Note: the PDK is modified. The flow below ran on ASAP7 with modified .lib files, in which the cells' delays, pin capacitances and power were randomly rescaled. The results are therefore not those of the original ASAP7. The other PDK files (.lef, .gds, wire RC) are unchanged.

### src/rtl/rpc_echo_app_pkg.sv
// Shared types for the RPC echo engine: request header layout, FSM states, header size.
// Used by rpc_echo_app_engine and rpc_echo_app_pattern_gen.
package rpc_echo_app_pkg;

    localparam int HDR_BYTES = 32;

    typedef enum logic [2:0] {
        ST_IDLE,
        ST_PTR_RD,
        ST_CHECK,
        ST_HDR_REQ,
        ST_HDR_WAIT,
        ST_WR_DATA,
        ST_PTR_WR,
        ST_REQUEUE
    } state_e;

    // Header occupies the top HDR_BYTES of the read beat, rd_len in the most significant bits.
    typedef struct packed {
        logic [15:0]              rd_len;
        logic [15:0]              wr_len;
        logic [HDR_BYTES*8-33:0]  padding;
    } req_hdr_struct;

endpackage

### src/rtl/rpc_echo_app_pattern_gen.sv
// Fill-pattern beat generator: byte k of the stream is 'a' + (k mod 26), byte 0 at the MSB.
// Only the running byte offset modulo 26 is kept, since that alone decides every byte.
module rpc_echo_app_pattern_gen #(
    parameter int DATA_W = 256
) (
    input  logic              clk,
    input  logic              rst,
    input  logic              load_i,
    input  logic              advance_i,
    output logic [DATA_W-1:0] beat_o
);
    import rpc_echo_app_pkg::*;

    localparam int DATA_BYTES = DATA_W / 8;
    localparam int STEP       = DATA_BYTES % 26;

    logic [4:0] base_q, base_d;
    logic [5:0] base_nxt;

    assign base_nxt = {1'b0, base_q} + 6'(STEP);

    always_comb begin
        base_d = base_q;
        if (load_i)
            base_d = 5'd0;
        else if (advance_i)
            base_d = (base_nxt >= 6'd26) ? 5'(base_nxt - 6'd26) : 5'(base_nxt);
    end

    always_ff @(posedge clk) begin
        if (rst)
            base_q <= 5'd0;
        else
            base_q <= base_d;
    end

    for (genvar i = 0; i < DATA_BYTES; i++) begin : g_byte
        logic [5:0] sum;
        assign sum = {1'b0, base_q} + 6'(i % 26);
        assign beat_o[DATA_W-1-8*i -: 8] =
            8'h61 + ((sum >= 6'd26) ? 8'(sum - 6'd26) : 8'(sum));
    end

endmodule

### src/rtl/rpc_echo_app_engine.sv
// Per-flow RPC echo engine: reads flow pointers, consumes one request header, writes a fill-pattern response.
// Option RPC_ECHO_APP_ECHO_HDR_EN: beat 0 of the response carries the received header verbatim.
module rpc_echo_app_engine #(
    parameter int FLOW_ID_W      = 10,
    parameter int TX_PTR_W       = 14,
    parameter int RX_PTR_W       = 14,
    parameter int DATA_W         = 256,
    parameter int MAX_RESP_BYTES = 1024
) (
    input  logic                                   clk,
    input  logic                                   rst,
    input  logic                                   flow_val,
    input  logic [FLOW_ID_W-1:0]                   flow_flowid,
    output logic                                   flow_rdy,
    output logic [FLOW_ID_W-1:0]                   curr_flowid,
    output logic                                   requeue_val,
    input  logic                                   requeue_rdy,
    output logic                                   ptr_rd_val,
    input  logic [2*(TX_PTR_W+1)+2*(RX_PTR_W+1)-1:0] ptr_rd_resp,
    output logic                                   ptr_wr_val,
    output logic [TX_PTR_W+RX_PTR_W+1:0]           ptr_wr_data,
    output logic                                   rd_req_val,
    input  logic                                   rd_req_rdy,
    output logic [RX_PTR_W:0]                      rd_req_offset,
    input  logic                                   rd_resp_val,
    input  logic [DATA_W-1:0]                      rd_resp_data,
    output logic                                   wr_val,
    input  logic                                   wr_rdy,
    output logic [TX_PTR_W:0]                      wr_ptr,
    output logic [15:0]                            wr_size,
    output logic [DATA_W-1:0]                      wr_data,
    output logic                                   wr_last,
    output logic [$clog2(DATA_W/8)-1:0]            wr_padbytes
);
    import rpc_echo_app_pkg::*;

    localparam int DATA_BYTES = DATA_W / 8;
    localparam int PAD_W      = $clog2(DATA_BYTES);
    localparam int TXP        = TX_PTR_W + 1;
    localparam int RXP        = RX_PTR_W + 1;
    localparam logic [TXP:0] TX_CAP = (TXP+1)'(1) << TX_PTR_W;

    state_e                 state_q, state_d;
    logic [FLOW_ID_W-1:0]   flowid_q;
    logic                   rd_pend_q;
    logic [TXP-1:0]         tx_head_q, tx_tail_q;
    logic [RXP-1:0]         rx_head_q, rx_commit_q;
    logic [15:0]            resp_bytes_q, bytes_left_q;
    logic                   first_beat_q;

    req_hdr_struct          hdr_in;
    logic [15:0]            resp_in;
    logic [RXP-1:0]         rx_used;
    logic [TXP-1:0]         tx_used;
    logic [TXP:0]           tx_left;
    logic                   last_beat;
    logic [15:0]            neg_resp;
    logic                   pat_load, pat_adv;
    logic [DATA_W-1:0]      pat_beat;
    logic                   unused_hdr;

    assign hdr_in     = req_hdr_struct'(rd_resp_data[DATA_W-1 -: HDR_BYTES*8]);
    assign resp_in    = (32'(hdr_in.wr_len) > MAX_RESP_BYTES) ? 16'(MAX_RESP_BYTES) : hdr_in.wr_len;
    assign rx_used    = rx_commit_q - rx_head_q;
    assign tx_used    = tx_tail_q - tx_head_q;
    assign tx_left    = TX_CAP - {1'b0, tx_used};
    assign last_beat  = 32'(bytes_left_q) <= DATA_BYTES;
    assign neg_resp   = 16'd0 - resp_bytes_q;
    assign unused_hdr = ^{hdr_in.rd_len, hdr_in.padding, rd_resp_data};

    assign pat_load = (state_q == ST_HDR_WAIT) && rd_resp_val;
    assign pat_adv  = (state_q == ST_WR_DATA) && wr_rdy;

    rpc_echo_app_pattern_gen #(.DATA_W(DATA_W)) u_pattern (
        .clk       (clk),
        .rst       (rst),
        .load_i    (pat_load),
        .advance_i (pat_adv),
        .beat_o    (pat_beat)
    );

`ifdef RPC_ECHO_APP_ECHO_HDR_EN
    logic [DATA_W-1:0] hdr_q;
    logic [DATA_W-1:0] beat_data;
    assign beat_data = first_beat_q ? hdr_q : pat_beat;
`else
    logic [DATA_W-1:0] beat_data;
    logic              unused_first;
    assign beat_data    = pat_beat;
    assign unused_first = first_beat_q;
`endif

    always_ff @(posedge clk) begin
        if (rst)
            state_q <= ST_IDLE;
        else
            state_q <= state_d;
    end

    always_comb begin
        state_d = state_q;
        case (state_q)
            ST_IDLE:     if (flow_val) state_d = ST_PTR_RD;
            ST_PTR_RD:   if (rd_pend_q) state_d = ST_CHECK;
            ST_CHECK:    state_d = (32'(rx_used) >= HDR_BYTES) ? ST_HDR_REQ : ST_REQUEUE;
            ST_HDR_REQ:  if (rd_req_rdy) state_d = ST_HDR_WAIT;
            ST_HDR_WAIT: begin
                if (rd_resp_val) begin
                    if (resp_in == 16'd0)
                        state_d = ST_PTR_WR;
                    else if (32'(tx_left) < 32'(resp_in))
                        state_d = ST_REQUEUE;
                    else
                        state_d = ST_WR_DATA;
                end
            end
            ST_WR_DATA:  if (wr_rdy && last_beat) state_d = ST_PTR_WR;
            ST_PTR_WR:   state_d = ST_REQUEUE;
            ST_REQUEUE:  if (requeue_rdy) state_d = ST_IDLE;
            default:     state_d = ST_IDLE;
        endcase
    end

    always_comb begin
        flow_rdy      = (state_q == ST_IDLE);
        ptr_rd_val    = (state_q == ST_PTR_RD) && !rd_pend_q;
        rd_req_val    = (state_q == ST_HDR_REQ);
        wr_val        = (state_q == ST_WR_DATA);
        ptr_wr_val    = (state_q == ST_PTR_WR);
        requeue_val   = (state_q == ST_REQUEUE);
        curr_flowid   = flowid_q;
        rd_req_offset = rx_head_q;
        wr_ptr        = tx_tail_q;
        wr_size       = resp_bytes_q;
        wr_data       = beat_data;
        wr_last       = last_beat;
        wr_padbytes   = last_beat ? neg_resp[PAD_W-1:0] : '0;
        ptr_wr_data   = {TXP'(32'(tx_tail_q) + 32'(resp_bytes_q)),
                         RXP'(32'(rx_head_q) + HDR_BYTES)};
    end

    // The pointer response arrives the cycle after the strobe; rd_pend_q marks that cycle.
    always_ff @(posedge clk) begin
        if (rst) begin
            flowid_q     <= '0;
            rd_pend_q    <= 1'b0;
            tx_head_q    <= '0;
            tx_tail_q    <= '0;
            rx_head_q    <= '0;
            rx_commit_q  <= '0;
            resp_bytes_q <= '0;
            bytes_left_q <= '0;
            first_beat_q <= 1'b0;
`ifdef RPC_ECHO_APP_ECHO_HDR_EN
            hdr_q        <= '0;
`endif
        end else begin
            case (state_q)
                ST_IDLE: if (flow_val) flowid_q <= flow_flowid;
                ST_PTR_RD: begin
                    rd_pend_q <= !rd_pend_q;
                    if (rd_pend_q) begin
                        tx_head_q   <= ptr_rd_resp[2*RXP+2*TXP-1 -: TXP];
                        tx_tail_q   <= ptr_rd_resp[2*RXP+TXP-1 -: TXP];
                        rx_head_q   <= ptr_rd_resp[2*RXP-1 -: RXP];
                        rx_commit_q <= ptr_rd_resp[RXP-1:0];
                    end
                end
                ST_HDR_WAIT: begin
                    if (rd_resp_val) begin
                        resp_bytes_q <= resp_in;
                        bytes_left_q <= resp_in;
                        first_beat_q <= 1'b1;
`ifdef RPC_ECHO_APP_ECHO_HDR_EN
                        hdr_q        <= rd_resp_data;
`endif
                    end
                end
                ST_WR_DATA: begin
                    if (wr_rdy) begin
                        bytes_left_q <= bytes_left_q - 16'(DATA_BYTES);
                        first_beat_q <= 1'b0;
                    end
                end
                default: ;
            endcase
        end
    end

endmodule

### config.mk
export PLATFORM = asap7
export DESIGN_NAME = rpc_echo_app_engine
export DESIGN_NICKNAME = d
export VERILOG_FILES = /design/src/rtl/rpc_echo_app_pkg.sv /design/src/rtl/rpc_echo_app_pattern_gen.sv /design/src/rtl/rpc_echo_app_engine.sv
export SDC_FILE = /design/constraint.sdc
export NUM_CORES = 1
export LEC_CHECK = 0
export BC_NLDM_LIB_FILES = /design/modified/asap7sc7p5t_AO_RVT_FF_nldm_211120.lib /design/modified/asap7sc7p5t_INVBUF_RVT_FF_nldm_220122.lib /design/modified/asap7sc7p5t_OA_RVT_FF_nldm_211120.lib /design/modified/asap7sc7p5t_SIMPLE_RVT_FF_nldm_211120.lib /design/modified/asap7sc7p5t_SEQ_RVT_FF_nldm_220123.lib
export BUFFER_PORTS_ARGS = -buffer_cell BUFx4_ASAP7_75t_R
export CAP_MARGIN = 40
export CORE_AREA = 0.5 0.5 22.9 23.1
export CORNER = BC
export DETAILED_ROUTE_END_ITERATION = 10
export DIE_AREA = 0 0 23.4 23.6
export REMOVE_ABC_BUFFERS = 1
export SLEW_MARGIN = 20
export SYNTH_ARGS = -nofsm -noshare
export SYNTH_HDL_FRONTEND = slang
export SYNTH_SLANG_ARGS = --single-unit
### constraint.sdc
# times in ps, capacitances in fF
create_clock -name clk -period 480 [get_ports clk]
set_input_delay 48 -clock clk [delete_from_list [all_inputs] [get_ports clk]]
set_output_delay 48 -clock clk [all_outputs]
set_load 2 [all_outputs]
### asap7_excerpts/config.mk
# Excerpt of asap7/config.mk
# The design's config.mk overrides what is set with ?=.
export DONT_USE_CELLS          = *x1p*_ASAP7* *xp*_ASAP7*
export DONT_USE_CELLS          += SDF* ICG*
export IO_PLACER_H             ?= M4
export IO_PLACER_V             ?= M5
export PLACE_DENSITY ?= 0.60
export MIN_ROUTING_LAYER       ?= M2
export MIN_CLK_ROUTING_LAYER   ?= M4
export MAX_ROUTING_LAYER       ?= M7
### asap7_excerpts/tech.lef
# Excerpt of asap7/lef/asap7_tech_1x_201209.lef
LAYER M2
  TYPE ROUTING ;
  DIRECTION HORIZONTAL ;
  WIDTH 0.018 ;
  PITCH 0.045 0.036 ;
END M2
LAYER M3
  TYPE ROUTING ;
  DIRECTION VERTICAL ;
  PITCH 0.036 ;
  WIDTH 0.018 ;
END M3
LAYER M4
  TYPE ROUTING ;
  DIRECTION HORIZONTAL ;
  PITCH 0.048 ;
  WIDTH 0.024 ;
END M4
LAYER M5
  TYPE ROUTING ;
  DIRECTION VERTICAL ;
  PITCH 0.048 ;
  WIDTH 0.024 ;
END M5
LAYER M6
  TYPE ROUTING ;
  DIRECTION HORIZONTAL ;
  PITCH 0.064 ;
  WIDTH 0.032 ;
END M6
LAYER M7
  TYPE ROUTING ;
  DIRECTION VERTICAL ;
  PITCH 0.064 ;
  WIDTH 0.032 ;
  TYPE ROUTING ;
  DIRECTION VERTICAL ;
END M7
# Excerpt of asap7/lef/asap7sc7p5t_28_R_1x_220121a.lef
SITE asap7sc7p5t
  CLASS CORE ;
  SIZE 0.054 BY 0.270 ;
END asap7sc7p5t
### asap7_excerpts/setRC.tcl
# Excerpt of asap7/setRC.tcl
# kohm/um and fF/um, for estimates until the routed wires are extracted.
set_layer_rc -layer M2 -resistance 4.62311E-02 -capacitance 1.84542E-01
set_layer_rc -layer M3 -resistance 3.63251E-02 -capacitance 1.53955E-01
set_layer_rc -layer M4 -resistance 2.03083E-02 -capacitance 1.89434E-01
set_layer_rc -layer M5 -resistance 1.93005E-02 -capacitance 1.71593E-01
set_layer_rc -layer M6 -resistance 1.18619E-02 -capacitance 1.76146E-01
set_layer_rc -layer M7 -resistance 1.25311E-02 -capacitance 1.47030E-01
set_wire_rc -signal -resistance 3.23151E-02 -capacitance 1.73323E-01
set_wire_rc -clock -resistance 5.13971E-02 -capacitance 1.44549E-01
### asap7_excerpts/modified/cells.lib
/* modified .lib (not the original values) */
/* Excerpt of the modified library that the flow read. Cells: for some kinds of gate, the type with
   the most instances after synthesis of the first run. It also covers part of the worst setup path
   after synthesis of the first run. Delay tables are given for some arcs of that path, cut to the
   rows and columns near its slews and loads. Where several tables fit an arc's edges, the slowest
   sets its delay; tables that set no delay on this path are left out. The other tables are samples,
   cut to their first index points. All files have the units and conditions of the first. Other
   cells, attributes and tables are omitted. */
/* /design/modified/asap7sc7p5t_AO_RVT_FF_nldm_211120.lib (modified) */
library (asap7sc7p5t_AO_RVT_FF_nldm_211120) {
  delay_model : table_lookup;
  capacitive_load_unit (1,ff);
  leakage_power_unit : "1pW";
  time_unit : "1ps";
  voltage_unit : "1V";
  input_threshold_pct_fall : 50;
  input_threshold_pct_rise : 50;
  nom_voltage : 0.77;
  output_threshold_pct_fall : 50;
  output_threshold_pct_rise : 50;
  slew_lower_threshold_pct_fall : 10;
  slew_lower_threshold_pct_rise : 10;
  slew_upper_threshold_pct_fall : 90;
  slew_upper_threshold_pct_rise : 90;
  lu_table_template (delay_template_7x7_x1) {
    variable_1 : input_net_transition;
    variable_2 : total_output_net_capacitance;
  }
  cell (AO21x1_ASAP7_75t_R) {
    area : 0.08748;
    leakage_power () {
      value : 47.5688;
    }
    pin (Y) {
      direction : output;
      function : "(A1 * A2) + (B)";
      max_capacitance : 46.08;
      timing () {
        related_pin : "A1";
        timing_sense : positive_unate;
        timing_type : combinational;
        cell_rise (delay_template_7x7_x1) {
          index_1 ("5, 10");
          index_2 ("0.72, 1.44");
          values ( \
            "12.5516, 14.8671", \
            "13.4453, 15.7646" \
          );
        }
      }
    }
    pin (A1) {
      direction : input;
      capacitance : 0.669609;
    }
    pin (A2) {
      direction : input;
      capacitance : 0.684907;
    }
    pin (B) {
      direction : input;
      capacitance : 0.68522;
    }
  }
}
/* /design/modified/asap7sc7p5t_INVBUF_RVT_FF_nldm_220122.lib (modified) */
library (asap7sc7p5t_INVBUF_RVT_FF_nldm_211120) {
  lu_table_template (delay_template_7x7_x1) {
    variable_1 : input_net_transition;
    variable_2 : total_output_net_capacitance;
  }
  power_lut_template (power_template_7x7_x1) {
    variable_1 : input_transition_time;
    variable_2 : total_output_net_capacitance;
  }
  cell (BUFx2_ASAP7_75t_R) {
    area : 0.0729;
    leakage_power () {
      value : 41.7497;
    }
    pin (Y) {
      direction : output;
      function : "A";
      max_capacitance : 92.16;
      timing () {
        related_pin : "A";
        timing_sense : positive_unate;
        timing_type : combinational;
        cell_rise (delay_template_7x7_x1) {
          index_1 ("5, 10, 20");
          index_2 ("1.44, 2.88");
          values ( \
            "16.2979, 19.2352", \
            "18.2563, 21.186", \
            "21.7268, 24.6383" \
          );
        }
      }
      internal_power () {
        related_pin : "A";
        rise_power (power_template_7x7_x1) {
          index_1 ("5, 10, 20");
          index_2 ("1.44, 2.88, 5.76");
          values ( \
            "0.205029, 0.214386, 0.224317", \
            "0.198892, 0.20704, 0.216494", \
            "0.193682, 0.199374, 0.204438" \
          );
        }
      }
    }
    pin (A) {
      direction : input;
      capacitance : 0.698221;
    }
  }
  cell (INVx1_ASAP7_75t_R) {
    area : 0.04374;
    leakage_power () {
      value : 19.8959;
    }
    pin (Y) {
      direction : output;
      function : "!A";
      max_capacitance : 46.08;
      timing () {
        related_pin : "A";
        timing_sense : negative_unate;
        timing_type : combinational;
        cell_rise (delay_template_7x7_x1) {
          index_1 ("5, 10, 20, 40, 80");
          index_2 ("1.44, 2.88, 5.76, 11.52, 23.04");
          values ( \
            "7.67398, 11.8137, 19.9787, 36.2999, 68.9146", \
            "9.4742, 13.5953, 21.8028, 38.0911, 70.6117", \
            "12.479, 17.3602, 25.5721, 41.8086, 74.2535", \
            "16.6171, 23.156, 33.0573, 49.5512, 82.1257", \
            "22.4534, 31.1699, 44.4996, 64.469, 97.1584" \
          );
        }
      }
    }
    pin (A) {
      direction : input;
      capacitance : 0.656367;
    }
  }
}
/* /design/modified/asap7sc7p5t_OA_RVT_FF_nldm_211120.lib (modified) */
library (asap7sc7p5t_OA_RVT_FF_nldm_211120) {
  lu_table_template (delay_template_7x7_x1) {
    variable_1 : input_net_transition;
    variable_2 : total_output_net_capacitance;
  }
  cell (OA211x2_ASAP7_75t_R) {
    area : 0.11664;
    leakage_power () {
      value : 58.2311;
    }
    pin (Y) {
      direction : output;
      function : "(A1 * B * C) + (A2 * B * C)";
      max_capacitance : 92.16;
      timing () {
        related_pin : "A1";
        timing_sense : positive_unate;
        timing_type : combinational;
        cell_rise (delay_template_7x7_x1) {
          index_1 ("5, 10, 20");
          index_2 ("1.44, 2.88");
          values ( \
            "17.8103, 20.464", \
            "19.1164, 21.6821", \
            "21.6311, 24.2591" \
          );
        }
      }
    }
    pin (A1) {
      direction : input;
      capacitance : 0.622341;
    }
    pin (A2) {
      direction : input;
      capacitance : 0.655982;
    }
    pin (B) {
      direction : input;
      capacitance : 0.50257;
    }
    pin (C) {
      direction : input;
      capacitance : 0.51435;
    }
  }
}
/* /design/modified/asap7sc7p5t_SIMPLE_RVT_FF_nldm_211120.lib (modified) */
library (asap7sc7p5t_SIMPLE_RVT_FF_nldm_250407) {
  lu_table_template (delay_template_7x7) {
    variable_1 : input_net_transition;
    variable_2 : total_output_net_capacitance;
  }
  power_lut_template (power_template_7x7) {
    variable_1 : input_transition_time;
    variable_2 : total_output_net_capacitance;
  }
  cell (AND2x2_ASAP7_75t_R) {
    area : 0.08748;
    cell_leakage_power : 60.3171;
    leakage_power () {
      value : 60.3171;
    }
    pin (Y) {
      direction : output;
      function : "(A * B)";
      max_capacitance : 92.16;
      timing () {
        related_pin : "A";
        timing_sense : positive_unate;
        timing_type : combinational;
        cell_rise (delay_template_7x7) {
          index_1 ("5, 10, 20");
          index_2 ("1.44, 2.88, 5.76");
          values ( \
            "11.8744, 13.9077, 17.4151", \
            "12.667, 14.6983, 18.2011", \
            "14.0815, 16.1236, 19.6367" \
          );
        }
      }
    }
    pin (A) {
      direction : input;
      capacitance : 0.814359;
    }
    pin (B) {
      direction : input;
      capacitance : 0.830896;
    }
  }
  cell (FAx1_ASAP7_75t_R) {
    area : 0.20412;
    pin (CON) {
      direction : output;
      function : "(!A * !B) + (!A * !CI) + (!B * !CI)";
      max_capacitance : 46.08;
      timing () {
        related_pin : "A";
        timing_sense : negative_unate;
        timing_type : combinational;
        when : "(!B * CI)";
        cell_fall (delay_template_7x7) {
          index_1 ("40, 80, 160");
          index_2 ("1.44, 2.88, 5.76");
          values ( \
            "28.5549, 37.5903, 54.276", \
            "34.7567, 45.4315, 64.1161", \
            "42.5875, 56.1621, 78.7774" \
          );
        }
      }
    }
    pin (SN) {
      direction : output;
      function : "(A * B * !CI) + (A * !B * CI) + (!A * B * CI) + (!A * !B * !CI)";
      max_capacitance : 46.08;
    }
    pin (A) {
      direction : input;
      capacitance : 2.16588;
    }
    pin (B) {
      direction : input;
      capacitance : 2.3765;
    }
    pin (CI) {
      direction : input;
      capacitance : 1.75037;
    }
  }
  cell (MAJx2_ASAP7_75t_R) {
    area : 0.13122;
    cell_leakage_power : 83.4013;
    leakage_power () {
      value : 83.4013;
    }
    pin (Y) {
      direction : output;
      function : "(A * B) + (A * C) + (B * C)";
      max_capacitance : 92.16;
      timing () {
        related_pin : "C";
        timing_sense : positive_unate;
        timing_type : combinational;
        when : "(!A * B)";
        cell_fall (delay_template_7x7) {
          index_1 ("5, 10, 20, 40, 80");
          index_2 ("1.44, 2.88, 5.76");
          values ( \
            "27.0754, 30.6131, 36.4458", \
            "28.9575, 32.4919, 38.3326", \
            "32.3524, 35.8794, 41.7232", \
            "37.829, 41.4499, 47.399", \
            "45.7182, 49.5425, 55.6628" \
          );
        }
      }
    }
    pin (A) {
      direction : input;
      capacitance : 0.699694;
    }
    pin (B) {
      direction : input;
      capacitance : 1.32574;
    }
    pin (C) {
      direction : input;
      capacitance : 1.14168;
    }
  }
  cell (NAND2x1_ASAP7_75t_R) {
    area : 0.08748;
    cell_leakage_power : 70.1019;
    leakage_power () {
      value : 70.1019;
    }
    pin (Y) {
      direction : output;
      function : "(!A) + (!B)";
      max_capacitance : 46.08;
      timing () {
        related_pin : "A";
        timing_sense : negative_unate;
        timing_type : combinational;
        cell_rise (delay_template_7x7) {
          index_1 ("5, 10");
          index_2 ("0.72, 1.44, 2.88");
          values ( \
            "8.91818, 11.2208, 15.6967", \
            "10.8031, 13.1194, 17.6258" \
          );
        }
      }
    }
    pin (A) {
      direction : input;
      capacitance : 1.45662;
    }
    pin (B) {
      direction : input;
      capacitance : 1.45874;
    }
  }
  cell (NOR2x1_ASAP7_75t_R) {
    area : 0.08748;
    cell_leakage_power : 23.8539;
    leakage_power () {
      value : 23.8539;
    }
    pin (Y) {
      direction : output;
      function : "(!A * !B)";
      max_capacitance : 46.08;
      timing () {
        related_pin : "A";
        timing_sense : negative_unate;
        timing_type : combinational;
        cell_rise (delay_template_7x7) {
          index_1 ("5, 10, 20");
          index_2 ("0.72, 1.44, 2.88");
          values ( \
            "8.10003, 10.3552, 14.766", \
            "9.55497, 11.8821, 16.315", \
            "11.4294, 14.204, 19.1297" \
          );
        }
      }
    }
    pin (A) {
      direction : input;
      capacitance : 1.40538;
    }
    pin (B) {
      direction : input;
      capacitance : 1.42441;
    }
  }
  cell (OR3x1_ASAP7_75t_R) {
    area : 0.08748;
    cell_leakage_power : 37.1314;
    leakage_power () {
      value : 37.1314;
    }
    pin (Y) {
      direction : output;
      function : "(A) + (B) + (C)";
      max_capacitance : 46.08;
      timing () {
        related_pin : "C";
        timing_sense : positive_unate;
        timing_type : combinational;
        cell_fall (delay_template_7x7) {
          index_1 ("10, 20");
          index_2 ("0.72, 1.44");
          values ( \
            "17.125, 19.2548", \
            "18.5382, 20.6583" \
          );
        }
      }
    }
    pin (A) {
      direction : input;
      capacitance : 0.68638;
    }
    pin (B) {
      direction : input;
      capacitance : 0.643846;
    }
    pin (C) {
      direction : input;
      capacitance : 0.678581;
    }
  }
  cell (TIEHIx1_ASAP7_75t_R) {
    area : 0.04374;
    cell_leakage_power : 0.510259;
    leakage_power () {
      value : 0.510259;
    }
    pin (H) {
      direction : output;
      function : "1";
    }
  }
  cell (XNOR2x2_ASAP7_75t_R) {
    area : 0.16038;
    cell_leakage_power : 143.559;
    leakage_power () {
      value : 143.559;
    }
    pin (Y) {
      direction : output;
      function : "(A * B) + (!A * !B)";
      max_capacitance : 92.16;
      timing () {
        related_pin : "B";
        timing_sense : non_unate;
        timing_type : combinational;
        cell_rise (delay_template_7x7) {
          index_1 ("5, 10");
          index_2 ("1.44, 2.88");
          values ( \
            "19.672, 21.8769", \
            "21.0956, 23.2937" \
          );
        }
      }
      internal_power () {
        related_pin : "B";
        rise_power (power_template_7x7) {
          index_1 ("5, 10");
          index_2 ("1.44, 2.88");
          values ( \
            "1.37095, 1.39258", \
            "1.35785, 1.37819" \
          );
        }
      }
    }
    pin (A) {
      direction : input;
      capacitance : 1.46102;
    }
    pin (B) {
      direction : input;
      capacitance : 1.36936;
    }
  }
}
/* /design/modified/asap7sc7p5t_SEQ_RVT_FF_nldm_220123.lib (modified) */
library (asap7sc7p5t_SEQ_RVT_FF_nldm_220123) {
  lu_table_template (delay_template_7x7) {
    variable_1 : input_net_transition;
    variable_2 : total_output_net_capacitance;
  }
  power_lut_template (passive_power_template_7x1) {
    variable_1 : input_transition_time;
  }
  cell (DFFHQNx1_ASAP7_75t_R) {
    area : 0.2916;
    leakage_power () {
      value : 123.572;
    }
    pin (QN) {
      direction : output;
      function : "IQN";
      max_capacitance : 46.08;
      timing () {
        related_pin : "CLK";
        timing_sense : non_unate;
        timing_type : rising_edge;
        cell_fall (delay_template_7x7) {
          index_1 ("5, 10");
          index_2 ("2.88, 5.76, 11.52");
          values ( \
            "38.6559, 46.8957, 60.6389", \
            "40.0784, 48.3172, 62.0467" \
          );
        }
      }
    }
    pin (CLK) {
      direction : input;
      capacitance : 0.673393;
      internal_power () {
        when : "(!D * !QN)";
        fall_power (passive_power_template_7x1) {
          index_1 ("5, 10");
          values ( \
            "0.503657, 0.499592" \
          );
        }
      }
    }
    pin (D) {
      direction : input;
      capacitance : 0.801542;
    }
    ff (IQN,IQNN) {
      clocked_on : "CLK";
      next_state : "!D";
    }
  }
}
(results with the modified .lib)
# Word level (Yosys, flattened, before mapping)
# Index checks and enable logic that the tools add are counted.
totals:
  ff_bits: 111
  inputBits: 333
  output_inout_bits: 354
  word_cells: 195
op_classes:
  n_addsub: 85
  n_lt_le_gt_ge: 30
  n_eq_ne: 14
  mux: 42
  reduce_logical: 14
ops:
  columns: ["op", "count"]
  rows:
  - ["$add 7x8->8 const A", 26]
  - ["$mux 8", 26]
  - ["$sub 6x5->7 const B", 25]
  - ["$ge 6x5->1 const B", 25]
  - ["$add 5x5->6 const B", 10]
  - ["$add 5x4->6 const B", 8]
  - ["$mux 16", 3]
  - ["$pmux 16 s2", 1]
  - ["$sub 15x15->15", 2]
  - ["$add 5x3->6 const B", 4]
  - ["$pmux 3 s8", 1]
  - ["$mux 3", 7]
  - ["$gt 16x11->1 const B", 1]
  - ["$le 16x6->1 const B", 1]
  - ["$logic_not 16->1", 1]
  - ["$lt 16x16->1", 1]
  - ["$sub 15x15->16 const A", 1]
  - ["$sub 16x6->16 const B", 1]
  - ["$add 15x15->15", 1]
  - ["$add 15x6->15 const B", 1]
  - ["$ge 15x6->1 const B", 1]
  - ["$add 5x2->6 const B", 2]
  - ["$eq 3x3->1 const B", 4]
  - ["$mux 5", 2]
  - ["18 further kinds", 30]

# Logic depth before layout (Yosys ltp)
# Gate-level depths: netlist of the first run.
logic_depth:
  depth_word: 7
  depth_mapped: 16
  ltp_nobuf: 14

# Cells and area by module
# From an unflattened synthesis of the first run, not the netlist that was laid out.
hier_totals:
  cells_unflattened: 1146
  hier_area_um2: 131.730
by_module_without_submodules:
  columns: ["module", "n_inst", "cells_each", "area_per_inst_um2", "seq_area_each_um2"]
  rows:
  - ["rpc_echo_app_engine", 1, 783, 99.086, 29.452]
  - ["rpc_echo_app_pattern_gen", 1, 363, 32.645, 1.166]

# Worst setup path after synthesis of the first run
# Ideal clock, no wire load.
synth_timing:
  path_kind: "register -> output"
  start: "register tx_tail_q[1], in the netlist wr_ptr[1]"
  end: "output port ptr_wr_data[28]"
  arrival_time_ps: 464.1
  required_time_ps: 432.0
  slack_ps: -32.1
  path_stages_with_launch: 15
  path_buffers: 0
  cell_sequence: "DFFHQNx1 > INVx1 > FAx1 > MAJx2 > MAJx2 > INVx1 > FAx1 > MAJx2 > MAJx2 > MAJx2 > MAJx2 > MAJx2 > MAJx2 > OR3x1 > XNOR2x2"
synth_between:
  elab_chain_len: 1
synth_rtl:
  columns: ["element", "line_no", "rtl"]
  rows:
  - ["start: declaration", "rpc_echo_app_engine.sv:46", "logic [TXP-1:0] tx_head_q, tx_tail_q;"]
  - ["start signal: assignment", "rpc_echo_app_engine.sv:164", "tx_tail_q <= ptr_rd_resp[2*RXP+TXP-1 -: TXP];"]
  - ["$add 15x15->15", "rpc_echo_app_engine.sv:138", "ptr_wr_data = {TXP'(32'(tx_tail_q) + 32'(resp_bytes_q)),"]
  - ["end: declaration", "rpc_echo_app_engine.sv:21", "output logic [TX_PTR_W+RX_PTR_W+1:0] ptr_wr_data,"]
# No other way between the ends.

# Worst setup path in the final report of the first run
layout_timing:
  start: "register tx_tail_q[0], in the netlist wr_ptr[0]"
  end: "output port ptr_wr_data[28]"
# Same word-level chain as after synthesis.

# Use of the excerpt's cells after synthesis of the first run
synth_cells_by_type:
  columns: ["cell_type", "count", "total_area_um2"]
  rows:
  - ["BUFx2", 243, 17.715]
  - ["INVx1", 117, 5.118]
  - ["DFFHQNx1", 105, 30.618]
  - ["NAND2x1", 99, 8.661]
  - ["OA211x2", 92, 10.731]
  - ["XNOR2x2", 79, 12.670]
  - ["AO21x1", 75, 6.561]
  - ["AND2x2", 44, 3.849]
  - ["OR3x1", 30, 2.624]
  - ["NOR2x1", 28, 2.449]
  - ["MAJx2", 26, 3.412]
  - ["FAx1", 4, 0.816]
  - ["TIEHIx1", 1, 0.044]
  - ["other types (33)", 236, 28.737]
  - ["total", 1179, 134.005]

# Cell delays on the worst setup path before layout of the first run
# Ideal clock, no wire load.
synth_path_start:
  path_kind: "register -> output"
  launch_clk_at_ps: 0.0
synth_path_arcs:
  columns: ["cell_type", "pins", "edges", "input_slew_ps", "fanout", "output_load_fF", "arc_delay_ps", "t_out_ps"]
  rows:
  - ["DFFHQNx1", "CLK to QN", "rise to fall", 0.0, 4, 4.03, 40.5, 40.5]
  - ["INVx1", "A to Y", "fall to rise", 28.0, 4, 7.79, 34.3, 74.9]
  - ["FAx1", "A to CON", "rise to fall", 54.2, 2, 2.89, 40.4, 115.3]
  - ["MAJx2", "C to Y", "fall to fall", 58.0, 1, 1.14, 40.6, 155.9]
  - ["MAJx2", "C to Y", "fall to fall", 12.2, 2, 1.80, 30.6, 186.5]
  - ["INVx1", "A to Y", "fall to rise", 14.5, 1, 1.75, 11.8, 198.3]
  - ["FAx1", "CI to CON", "rise to fall", 15.3, 2, 2.38, 29.2, 227.5]
  - ["MAJx2", "C to Y", "fall to fall", 50.0, 1, 1.14, 39.0, 266.5]
  - ["MAJx2", "C to Y", "fall to fall", 11.9, 2, 2.60, 32.5, 299.0]
  - ["MAJx2", "C to Y", "fall to fall", 16.7, 1, 1.14, 30.5, 329.5]
  - ["MAJx2", "C to Y", "fall to fall", 11.7, 2, 2.60, 32.4, 361.8]
  - ["MAJx2", "C to Y", "fall to fall", 16.7, 1, 1.14, 30.5, 392.3]
  - ["MAJx2", "C to Y", "fall to fall", 11.7, 2, 1.92, 30.7, 423.0]
  - ["OR3x1", "C to Y", "fall to fall", 14.3, 1, 1.24, 19.3, 442.3]
  - ["XNOR2x2", "B to Y", "fall to rise", 9.3, 1, 2.00, 21.8, 464.1]
synth_capture:
  arrival_time_ps: 464.1
  required_time_ps: 432.0
  slack_ps: -32.1

(results with the modified .lib)
==> impl_metrics.yaml, run 1 <==
outcome:
  status: "finished with violations"
  violations: "setup timing"
timing:
  fin_hold_ws_ps: 10.24
  skew_ps: 7.214
  worst_slack_ps: -82.71
  tightest_slew_ps: 216.9
  rsz0062_at_grt: "true"
  setup_viol: 6
  fin_tns_setup_ps: -357.4
  slew_headroom: 0.3221
  fin_crit_sh: 1.172
  period_minus_slack_ps: 562.7
  max_freq_ghz: 1.777
  hold_viol_final: 0
  maxSlewViolCount: 0
setup_path:
  r2r_cells: 14
  end_kind: "output port"
  crit_fanout: 2
  cpMostUsedCell: "MAJx2"
  crit_required_ps: 432
  r2r_end: "state_q[1]$_SDFFE_PP0P_"
  critPathLaunch: "wr_ptr[0]$_SDFFE_PP0P_"
  r2r_slack_ps: 70
  path_cells: "NOR2x1 -> FAx1 -> MAJx2 -> MAJx2 -> INVx2 -> FAx1 -> MAJx2 -> MAJx2 -> MAJx2 -> MAJx2 -> MAJx2 -> MAJx2 -> OR3x1 -> XNOR2x2 -> BUFx6f"
  path_buf_inv: 2
  cp_top_family: "adder cells"
  cp_num_cells: 15
  critical_path.startpoint_type: "register"
  cpMaxStageDelayCell: "DFFHQNx1"
  crit_arrival_ps: 515
  path_class: "register to output port"
  r2r_start: "wr_ptr[0]$_SDFFE_PP0P_"
  cpPeakStageDelay_ps: 42
  crit_path_end: "ptr_wr_data[28]"
worst_hold_path:
  min_path_type: "input pin to register"
cells_and_area:
  area_growth_pct: 22.42
  fin_nets: 1747
  n_fill_cell: 2368
  design_area_um2: 164.1
  fin_cells: 1581
  multiInputGateArea_um2: 79.30
  num_antenna_cells: 0
  final_common_cell: "BUFx4"
  drive_gt1_frac: 0.4898
  regArea_um2: 30.62
  mostFrequentLayoutCells: "BUFx4, INVx1, DFFHQNx1"
  post-route-util: 0.3275
detailed_routing:
  wl_um: 3588
  ant_nets: 0
  drcViolationCount: 0
  drtIter0Drc: 195
  viasPerCell: 6.750
  wl_per_cell_um: 2.269
  vias: 10670
  drt-pass1-iter-count: 4
die:
  rows: 83
  dieArea_um2: 552.2
  die_w_um: 23.40
  die_y_um: 23.60
  ios: 687
  core_area_um2: 501.0
  start_util: 0.2675
synthesis:
  synth-xor-area-share: 0.1210
  netlist_area_um2: 134.0
  yosysWarnings: 1
  synth-compound-area-share: 0.2460
  synth_adder_area_share: 0.03155
  synth.yosys.seq_area_share: 0.2285
  synth_comb_area_leader: "compound AO/OA/AOI/OAI gates"
  syn_inst: 1179
  ys_types: 46
  ys_async_sr_fraction: 0
  avgSynthCellArea_um2: 0.1137
  synth_ff_type: "DFFHQNx1"
  synthSimpleGateAreaFrac: 0.1929
  ys_ff_latch: 105
clocking:
  clk_pin_slew_ps: 27
  clockRootBuffer: "BUFx8"
  cts.sinks: 105
  insertion_delay_ps: 65
  htreeDepth: 3
  cts_tree: "built"
  clock_path_buffers: 2
  cts_buffers: 9
place:
  dp.cells: 1561
  portBuffers: 313
  gp_congestion: 0.5597
  hpwl_um: 2896
  placed_area_um2: 159.8
job:
  drv_cap: 0
grt:
  grt_pass1_wl_um: 5388
  grt_pass1_vias: 10050
  gr-total-overflow: 0
  grt.total_usage: 0.07720
  grt_max_degree: 77
power_and_ir_drop:
  vdd_ir_drop_max_mv: 5.319
  power_density_nw_per_um2: 14190
  cellLeakagePower_nw: 80.06
[logic make-up after synthesis]
logic type	Yosys count
xor gates and xnor gates	101
buffers and inverters	369
adders and majority gates	30
other	2
AOI/OAI and AO/OA	285
and+or+nand+nor	287
DFF	105
[cell usage after synthesis, drive strengths merged, types with 4 or more instances]
library cell | instances | share of area
BUF | 252 | 0.14
OAI21 | 9 | 0.0078
XNOR2 | 80 | 0.096
OA211 | 92 | 0.080
AO221 | 7 | 0.0076
DFFHQN | 105 | 0.23
AO32 | 20 | 0.017
FA | 4 | 0.0061
MAJ | 26 | 0.025
OR4 | 7 | 0.0054
OA21 | 29 | 0.022
AOI21 | 16 | 0.014
AND4 | 8 | 0.0061
NOR2 | 28 | 0.018
AND2 | 44 | 0.029
OR2 | 25 | 0.016
AO31 | 4 | 0.0070
AND5 | 4 | 0.0035
AO22 | 9 | 0.0088
XOR2 | 21 | 0.025
AO21 | 75 | 0.049
INV | 117 | 0.038
NAND2 | 99 | 0.065
AND3 | 36 | 0.024
OR3 | 30 | 0.020
OAI22 | 5 | 0.0054
[worst reg2reg max path, stage by stage (launching register included)]
cell and delay [ps]:
DFFHQNx1 43, BUFx3 28, NAND2x1 14, FAx1 35, INVx1 15, MAJx2 33, MAJx2 36, AO32x1 41
OA21x2 24, AO221x1 31, OA211x2 29, OR4x1 24, AO31x2 18, OA211x2 24, AO31x2 15
[stage by stage]
step | total power, mW | setup slack [ps]
detailed placement | 2.034 | -36.83
finish | 2.329 | -82.71
global route | 2.425 | -99.21
floorplan | 1.804 | -33.46
CTS | 2.342 | -87.14
global placement | 2.024 | -38.23
[report_power, final]
part           switching [mW]  internal [mW]  leakage [nW]
Combinational           0.796          0.837          64.5
Clock                   0.166          0.140          1.42
Sequential             0.0940          0.296          14.1
[registers in the layout, indices dropped and copies added, names as in the netlist]
signal            count
bytes_left_q         16
rd_req_offset        15
rx_commit_q          15
tx_head_q            15
wr_ptr               15
wr_size              11
curr_flowid          10
u_pattern.base_q      4
state_q               3
rd_pend_q             1
[routing by layer]
metal  part of all wire  vias to the layer above  wire length [um]  track usage
M5                0.071                        2               253      0.03565
M6                    0                        0                 0            0
M7                    0                        -                 0            0
M3                 0.47                      702              1672       0.1536
M2                 0.38                     5656              1360       0.1615
M1                    -                     4104                 -            -
M4                0.084                      207               301      0.02699
[worst min-delay path by stage]
| stage | from | slack [ps] | end | cells after the start |
|---|---|---|---|---|
| 2_1_floorplan | bytes_left_q[0]$_SDFFE_PP0P_ | 43 | bytes_left_q[0]$_SDFFE_PP0P_ | 2 |
| 3_3_place_gp | bytes_left_q[0]$_SDFFE_PP0P_ | 44 | bytes_left_q[0]$_SDFFE_PP0P_ | 2 |
| 3_5_place_dp | bytes_left_q[1]$_SDFFE_PP0P_ | 44 | bytes_left_q[1]$_SDFFE_PP0P_ | 2 |
| 4_1_cts | ptr_rd_resp[16] | 8 | rd_req_offset[1]$_SDFFE_PP0P_ | 2 |
| 5_1_grt | ptr_rd_resp[24] | 5 | rd_req_offset[9]$_SDFFE_PP0P_ | 2 |
| 6_report | ptr_rd_resp[35] | 10 | wr_ptr[5]$_SDFFE_PP0P_ | 2 |
[layout make-up]
type                       count  share of cell area
timing repair buffer         341              0.2113
multi-input combinational    703              0.4834
tie                          133             0.03546
sequential                   105              0.1866
clock buffer                  12             0.01564
tap                          166             0.02951
clock inverter                 4            0.006577
inverter                     117             0.03146
[repair_timing]
item	CTS	global route
setup buffers	2	1
pin swaps	15	7
hold endpoints to repair	1	0
endpoints found under the setup margin	6	6
gates resized for setup	13	0
gates cloned	0	0
hold buffers	1	0
No activity file was read; power rests on OpenSTA's default activity.
==> run 2: changes to the inputs <==
--- a/config.mk
+++ b/config.mk
@@ -8,10 +8,10 @@
 export BC_NLDM_LIB_FILES = /design/modified/asap7sc7p5t_AO_RVT_FF_nldm_211120.lib /design/modified/asap7sc7p5t_INVBUF_RVT_FF_nldm_220122.lib /design/modified/asap7sc7p5t_OA_RVT_FF_nldm_211120.lib /design/modified/asap7sc7p5t_SIMPLE_RVT_FF_nldm_211120.lib /design/modified/asap7sc7p5t_SEQ_RVT_FF_nldm_220123.lib
 export BUFFER_PORTS_ARGS = -buffer_cell BUFx4_ASAP7_75t_R
 export CAP_MARGIN = 40
-export CORE_AREA = 0.5 0.5 22.9 23.1
+export CORE_AREA = 0.5 0.5 23.1 23.3
 export CORNER = BC
 export DETAILED_ROUTE_END_ITERATION = 10
-export DIE_AREA = 0 0 23.4 23.6
+export DIE_AREA = 0 0 23.6 23.8
 export REMOVE_ABC_BUFFERS = 1
 export SLEW_MARGIN = 20
 export SYNTH_ARGS = -nofsm -noshare
(results with the modified .lib)
==> run 2 against run 1 <==
  * The run still ends with setup timing unresolved
  * Worst setup slack gained 3.2 ps
  * Power shrank 3.2%
  * Register-to-register slack lost 2 ps
  * Sequential cell count is the same
  * Die area grew 1.7%
  * Non-clock buffer count shrank 3
  * Sequential power is essentially flat
  * Final area shrank 0.95%
==> impl_metrics.yaml, run 2 (synthesized netlist as in run 1, its figures left out) <==
outcome:
  status: "finished with violations"
  violations: "setup timing"
detailed_routing:
  wl_um: 3510
  drt-pass1-iter-count: 4
  drcViolationCount: 0
  drtIter0Drc: 254
  wl_per_cell_um: 2.222
  vias: 10530
  ant_nets: 0
  viasPerCell: 6.667
setup_path:
  end_kind: "output port"
  cpMaxStageDelayCell: "DFFHQNx1"
  crit_required_ps: 432
  cpMostUsedCell: "MAJx2"
  crit_arrival_ps: 511
  crit_fanout: 2
  path_cells: "NOR2x1 -> FAx1 -> MAJx2 -> MAJx2 -> INVx2 -> FAx1 -> MAJx2 -> MAJx2 -> MAJx2 -> MAJx2 -> MAJx2 -> MAJx2 -> OR3x1 -> XNOR2x2 -> BUFx6f"
  path_class: "register to output port"
  cp_top_family: "adder cells"
  path_buf_inv: 2
  cpPeakStageDelay_ps: 42
  critical_path.startpoint_type: "register"
worst_hold_path:
  min_path_type: "input pin to register"
place:
  portBuffers: 313
  gp_congestion: 0.5548
  placed_area_um2: 159.8
  hpwl_um: 2866
grt:
  grt_max_degree: 83
  grt_pass1_vias: 9703
  gr-total-overflow: 0
  grt_pass1_wl_um: 5190
  grt.total_usage: 0.07338
power_and_ir_drop:
  combPwrFrac: 0.724
  power.share.switching: 0.4605
  power_switching_mw: 1.038
  clockPowerShare: 0.104
  vdd_ir_drop_max_mv: 5.591
  cellLeakagePower_nw: 79.27
  power_density_nw_per_um2: 13880
  seqPwrFrac: 0.173
  p_int_mw: 1.216
timing:
  worst_slack_ps: -79.49
  setup_viol: 6
  fin_crit_sh: 1.166
  hold_viol_final: 0
  max_freq_ghz: 1.787
  skew_ps: 4.871
  rsz0062_at_grt: "true"
  period_minus_slack_ps: 559.5
  fin_hold_ws_ps: 5.626
  tightest_slew_ps: 233.6
  slew_headroom: 0.2701
  maxSlewViolCount: 0
clocking:
  cts_buffers: 9
  clockRootBuffer: "BUFx8"
  insertion_delay_ps: 63
  clock_path_buffers: 2
  htreeDepth: 3
  cts_hold_buf: 0
  cts.sinks: 105
  clk_pin_slew_ps: 23
  cts_tree: "built"
die:
  dieArea_um2: 561.7
  core_area_um2: 510.7
  die_y_um: 23.80
  start_util: 0.2624
  rows: 84
  ios: 687
  die_w_um: 23.60
cells_and_area:
  area_growth_pct: 21.26
  drive_gt1_frac: 0.4887
  fin_nets: 1744
  final_common_cell: "BUFx4"
  mostFrequentLayoutCells: "BUFx4, INVx1, DFFHQNx1"
  post-route-util: 0.3182
  regMostFlops: "bytes_left_q"
  num_antenna_cells: 0
  largest_reg_flops: 16
  design_area_um2: 162.5
job:
  drv_cap: 0
-- run 2: path summary, 6_finish.rpt --
check                                    start                            end  slack, ps  depth (start not counted)
hold reg to reg   bytes_left_q[0]$_SDFFE_PP0P_   bytes_left_q[0]$_SDFFE_PP0P_         45                          2
hold / removal                             rst  bytes_left_q[13]$_SDFFE_PP0P_          6                          2
setup reg to reg        wr_ptr[0]$_SDFFE_PP0P_        state_q[1]$_SDFFE_PP0P_         67                         14
setup / recovery       wr_size[0]$_SDFFE_PP0P_                ptr_wr_data[28]        -79                         15
-- run 2: metal layers --
layer	vias up	GRT usage	wire length (um)
M2	5546	0.1532	1329
M6	2	0	0
M3	691	0.1492	1647
M7	-	0	2
M4	194	0.02876	340
M5	2	0.02593	191
M1	4099	-	-
-- run 2: worst register-to-register path: stages, from the launching register on --
cell	delay (ps)
DFFHQNx1	42
BUFx3	28
NAND2x1	14
FAx1	35
INVx1	15
MAJx2	33
MAJx2	36
AO32x1	41
OA21x2	25
AO221x1	31
OA211x2	29
OR4x1	25
AO31x2	18
OA211x2	24
AO31x2	15
-- run 2: power by group through the flow --
stage               sequential [mW]  combinational (mW)  clock, mW
floorplan                     0.396                1.41          0
global placement              0.399                1.62          0
detailed placement            0.400                1.63          0
CTS                           0.390                1.64      0.238
global route                  0.396                1.70      0.248
finish                        0.390                1.63      0.233
-- run 2: through the flow --
step / total power, mW / setup WS [ps] / setup TNS, ps / cells
2_1_floorplan: 1.804 / -33.46 / -88.77 / 1058
3_3_place_gp: 2.022 / -38.41 / -116.0 / 1563
3_5_place_dp: 2.031 / -37.23 / -112.3 / 1563
4_1_cts: 2.266 / -84.51 / -369.9 / 1580
5_1_grt: 2.345 / -93.94 / -422.3 / 1580
6_report: 2.255 / -79.49 / -339.6 / 1580
-- run 2: layout make-up --
| type | count | area, um2 |
|---|---|---|
| Sequential cell | 105 | 30.62 |
| Tap cell | 168 | 4.899 |
| Clock buffer | 9 | 1.575 |
| Clock inverter | 7 | 0.7436 |
| Inverter | 117 | 5.176 |
| Fill cell | 2413 | 348.2 |
| Timing Repair Buffer | 338 | 34.37 |
| Tie cell | 133 | 5.817 |
| Multi-Input combinational cell | 703 | 79.30 |
-- run 2: timing repair --
action,4_1_cts,5_1_grt
pin swaps,14,3
resized for setup,14,0
setup buffers,1,0
endpoints found under the setup margin,6,6
gates cloned,0,0
==> run 3: changes to the inputs <==
--- a/config.mk
+++ b/config.mk
@@ -12,6 +12,7 @@
 export CORNER = BC
 export DETAILED_ROUTE_END_ITERATION = 10
 export DIE_AREA = 0 0 23.6 23.8
+export PLACE_DENSITY = 0.53
 export REMOVE_ABC_BUFFERS = 1
 export SLEW_MARGIN = 20
 export SYNTH_ARGS = -nofsm -noshare
(results with the modified .lib)
==> run 3 against run 2 <==
  * The flow still finishes with violations (setup timing)
  * Sequential share of layout area about the same
  * Clock-buffer cell count up 2
  * Combinational power about the same
  * Clock skew up 0.22 ps
  * Worst setup slack better by 2.8 ps
  * Sequential cell count unchanged
  * Critical endpoint unchanged
  * Via count down 0.32%
  * Final cell count about the same
  * Critical path type unchanged
  * Final area up 0.20%
  * Sequential power about the same
  * Clock power up 12%
  * Die area unchanged
==> impl_metrics.yaml, run 3 (synthesized netlist as in run 1, its figures left out) <==
cells_and_area:
  regMostFlops: "bytes_left_q"
  n_fill_cell: 2430
  area_growth_pct: 21.50
  regArea_um2: 30.62
  num_antenna_cells: 0
  final_common_cell: "BUFx4"
  drive_gt1_frac: 0.4890
  fin_nets: 1745
  largest_reg_flops: 16
  mostFrequentLayoutCells: "BUFx4, INVx1, DFFHQNx1"
  multiInputGateArea_um2: 79.30
detailed_routing:
  viasPerCell: 6.641
  drcViolationCount: 0
  wl_um: 3609
  vias: 10500
  drtIter0Drc: 207
  drt-pass1-iter-count: 4
  ant_nets: 0
  wl_per_cell_um: 2.283
setup_path:
  crit_fanout: 2
  critical_path.startpoint_type: "register"
  crit_required_ps: 432
  crit_arrival_ps: 509
  path_class: "register to output port"
  end_kind: "output port"
timing:
  fin_crit_sh: 1.160
  rsz0062_at_grt: "true"
  tightest_slew_ps: 231.0
  max_freq_ghz: 1.796
  worst_slack_ps: -76.64
  skew_ps: 5.093
  hold_viol_final: 0
  maxSlewViolCount: 0
  setup_viol: 6
  slew_headroom: 0.2781
  period_minus_slack_ps: 556.6
place:
  portBuffers: 313
  hpwl_um: 2918
  pre_cts_slack_ps: -38.45
  gp_congestion: 0.5784
grt:
  grt_pass1_vias: 9847
  gr-total-overflow: 0
  grt_pass1_wl_um: 5337
  grt.total_usage: 0.07605
  grt_max_degree: 67
die:
  dieArea_um2: 561.7
  ios: 687
  rows: 84
  die_y_um: 23.80
  start_util: 0.2624
  die_w_um: 23.60
  core_area_um2: 510.7
clocking:
  clock_path_buffers: 2
  cts.sinks: 105
  htreeDepth: 3
  clk_pin_slew_ps: 23
  clockRootBuffer: "BUFx8"
  cts_buffers: 9
  cts_tree: "built"
  insertion_delay_ps: 62
outcome:
  violations: "setup timing"
  status: "finished with violations"
power_and_ir_drop:
  cellLeakagePower_nw: 79.57
  power_density_nw_per_um2: 14030
  vdd_ir_drop_max_mv: 4.289
  p_total_mw: 2.285
worst_hold_path:
  min_path_type: "input pin to register"
job:
  drv_cap: 0
## run 3: changes by cell type in the layout (fill, tap and decap cells not counted)
| cell | before | now |
|---|---|---|
| BUFx24 | 0 | 1 |
| BUFx4f | 1 | 2 |
| BUFx6f | 5 | 6 |
| CKINVDCx5p33 | 1 | 0 |
| INVx2 | 4 | 3 |
## run 3: metal layers
metal | routed length (um) | track usage
M5 | 217 | 0.03368
M6 | 0 | 0
M3 | 1689 | 0.1517
M2 | 1385 | 0.1612
M7 | 4 | 0
M4 | 313 | 0.02442
## run 3: timing repair
action / 4_1_cts / 5_1_grt
pin swaps: 13 / 4
setup buffers: 1 / 0
endpoints found under the setup margin: 6 / 6
hold buffers: 0 / 0
resized for setup: 13 / 0
## run 3: report_power, final
group / internal (mW) / switching (mW)
clock network: 0.111 / 0.150
logic: 0.840 / 0.794
registers: 0.296 / 0.0941
total: 1.25 / 1.04
## run 3: worst max-delay path, stage by stage (launching register included)
cell and delay, ps:
DFFHQNx1 42, NOR2x1 16, FAx1 27, MAJx2 37, MAJx2 33, INVx2 11, FAx1 24, MAJx2 40
MAJx2 32, MAJx2 32, MAJx2 31, MAJx2 30, MAJx2 32, OR3x1 20, XNOR2x2 22, BUFx6f 16
## run 3: path summary, 6_finish.rpt
check,startpoint,end,slack [ps],depth (start not counted)
max reg2reg,wr_ptr[0]$_SDFFE_PP0P_,state_q[1]$_SDFFE_PP0P_,73,14
max,wr_ptr[0]$_SDFFE_PP0P_,ptr_wr_data[28],-77,15
min,rst,bytes_left_q[13]$_SDFFE_PP0P_,4,2
min reg2reg,bytes_left_q[0]$_SDFFE_PP0P_,bytes_left_q[0]$_SDFFE_PP0P_,45,2
## run 3: layout make-up
| cell class | count | area share |
|---|---|---|
| Timing Repair Buffer | 339 | 0.2120 |
| Tie cell | 133 | 0.03573 |
| Inverter | 117 | 0.03170 |
| Multi-Input combinational cell | 703 | 0.4871 |
| Sequential cell | 105 | 0.1881 |
| Clock buffer | 11 | 0.01307 |
| Tap cell | 168 | 0.03009 |
| Clock inverter | 5 | 0.002328 |
## run 3: per-stage QoR
stage	area (um2)	cells	TNS [ps]	hold slack, ps	util
floorplan	120.8	1058	-88.77	42.65	-
global placement	160.0	1564	-111.6	43.70	0.3132
detailed placement	160.0	1564	-109.4	44.26	0.3132
CTS	162.8	1581	-368.2	0.1913	0.3188
global route	162.8	1581	-427.1	1.050	0.3188
finish	162.8	1581	-324.1	4.254	0.3188
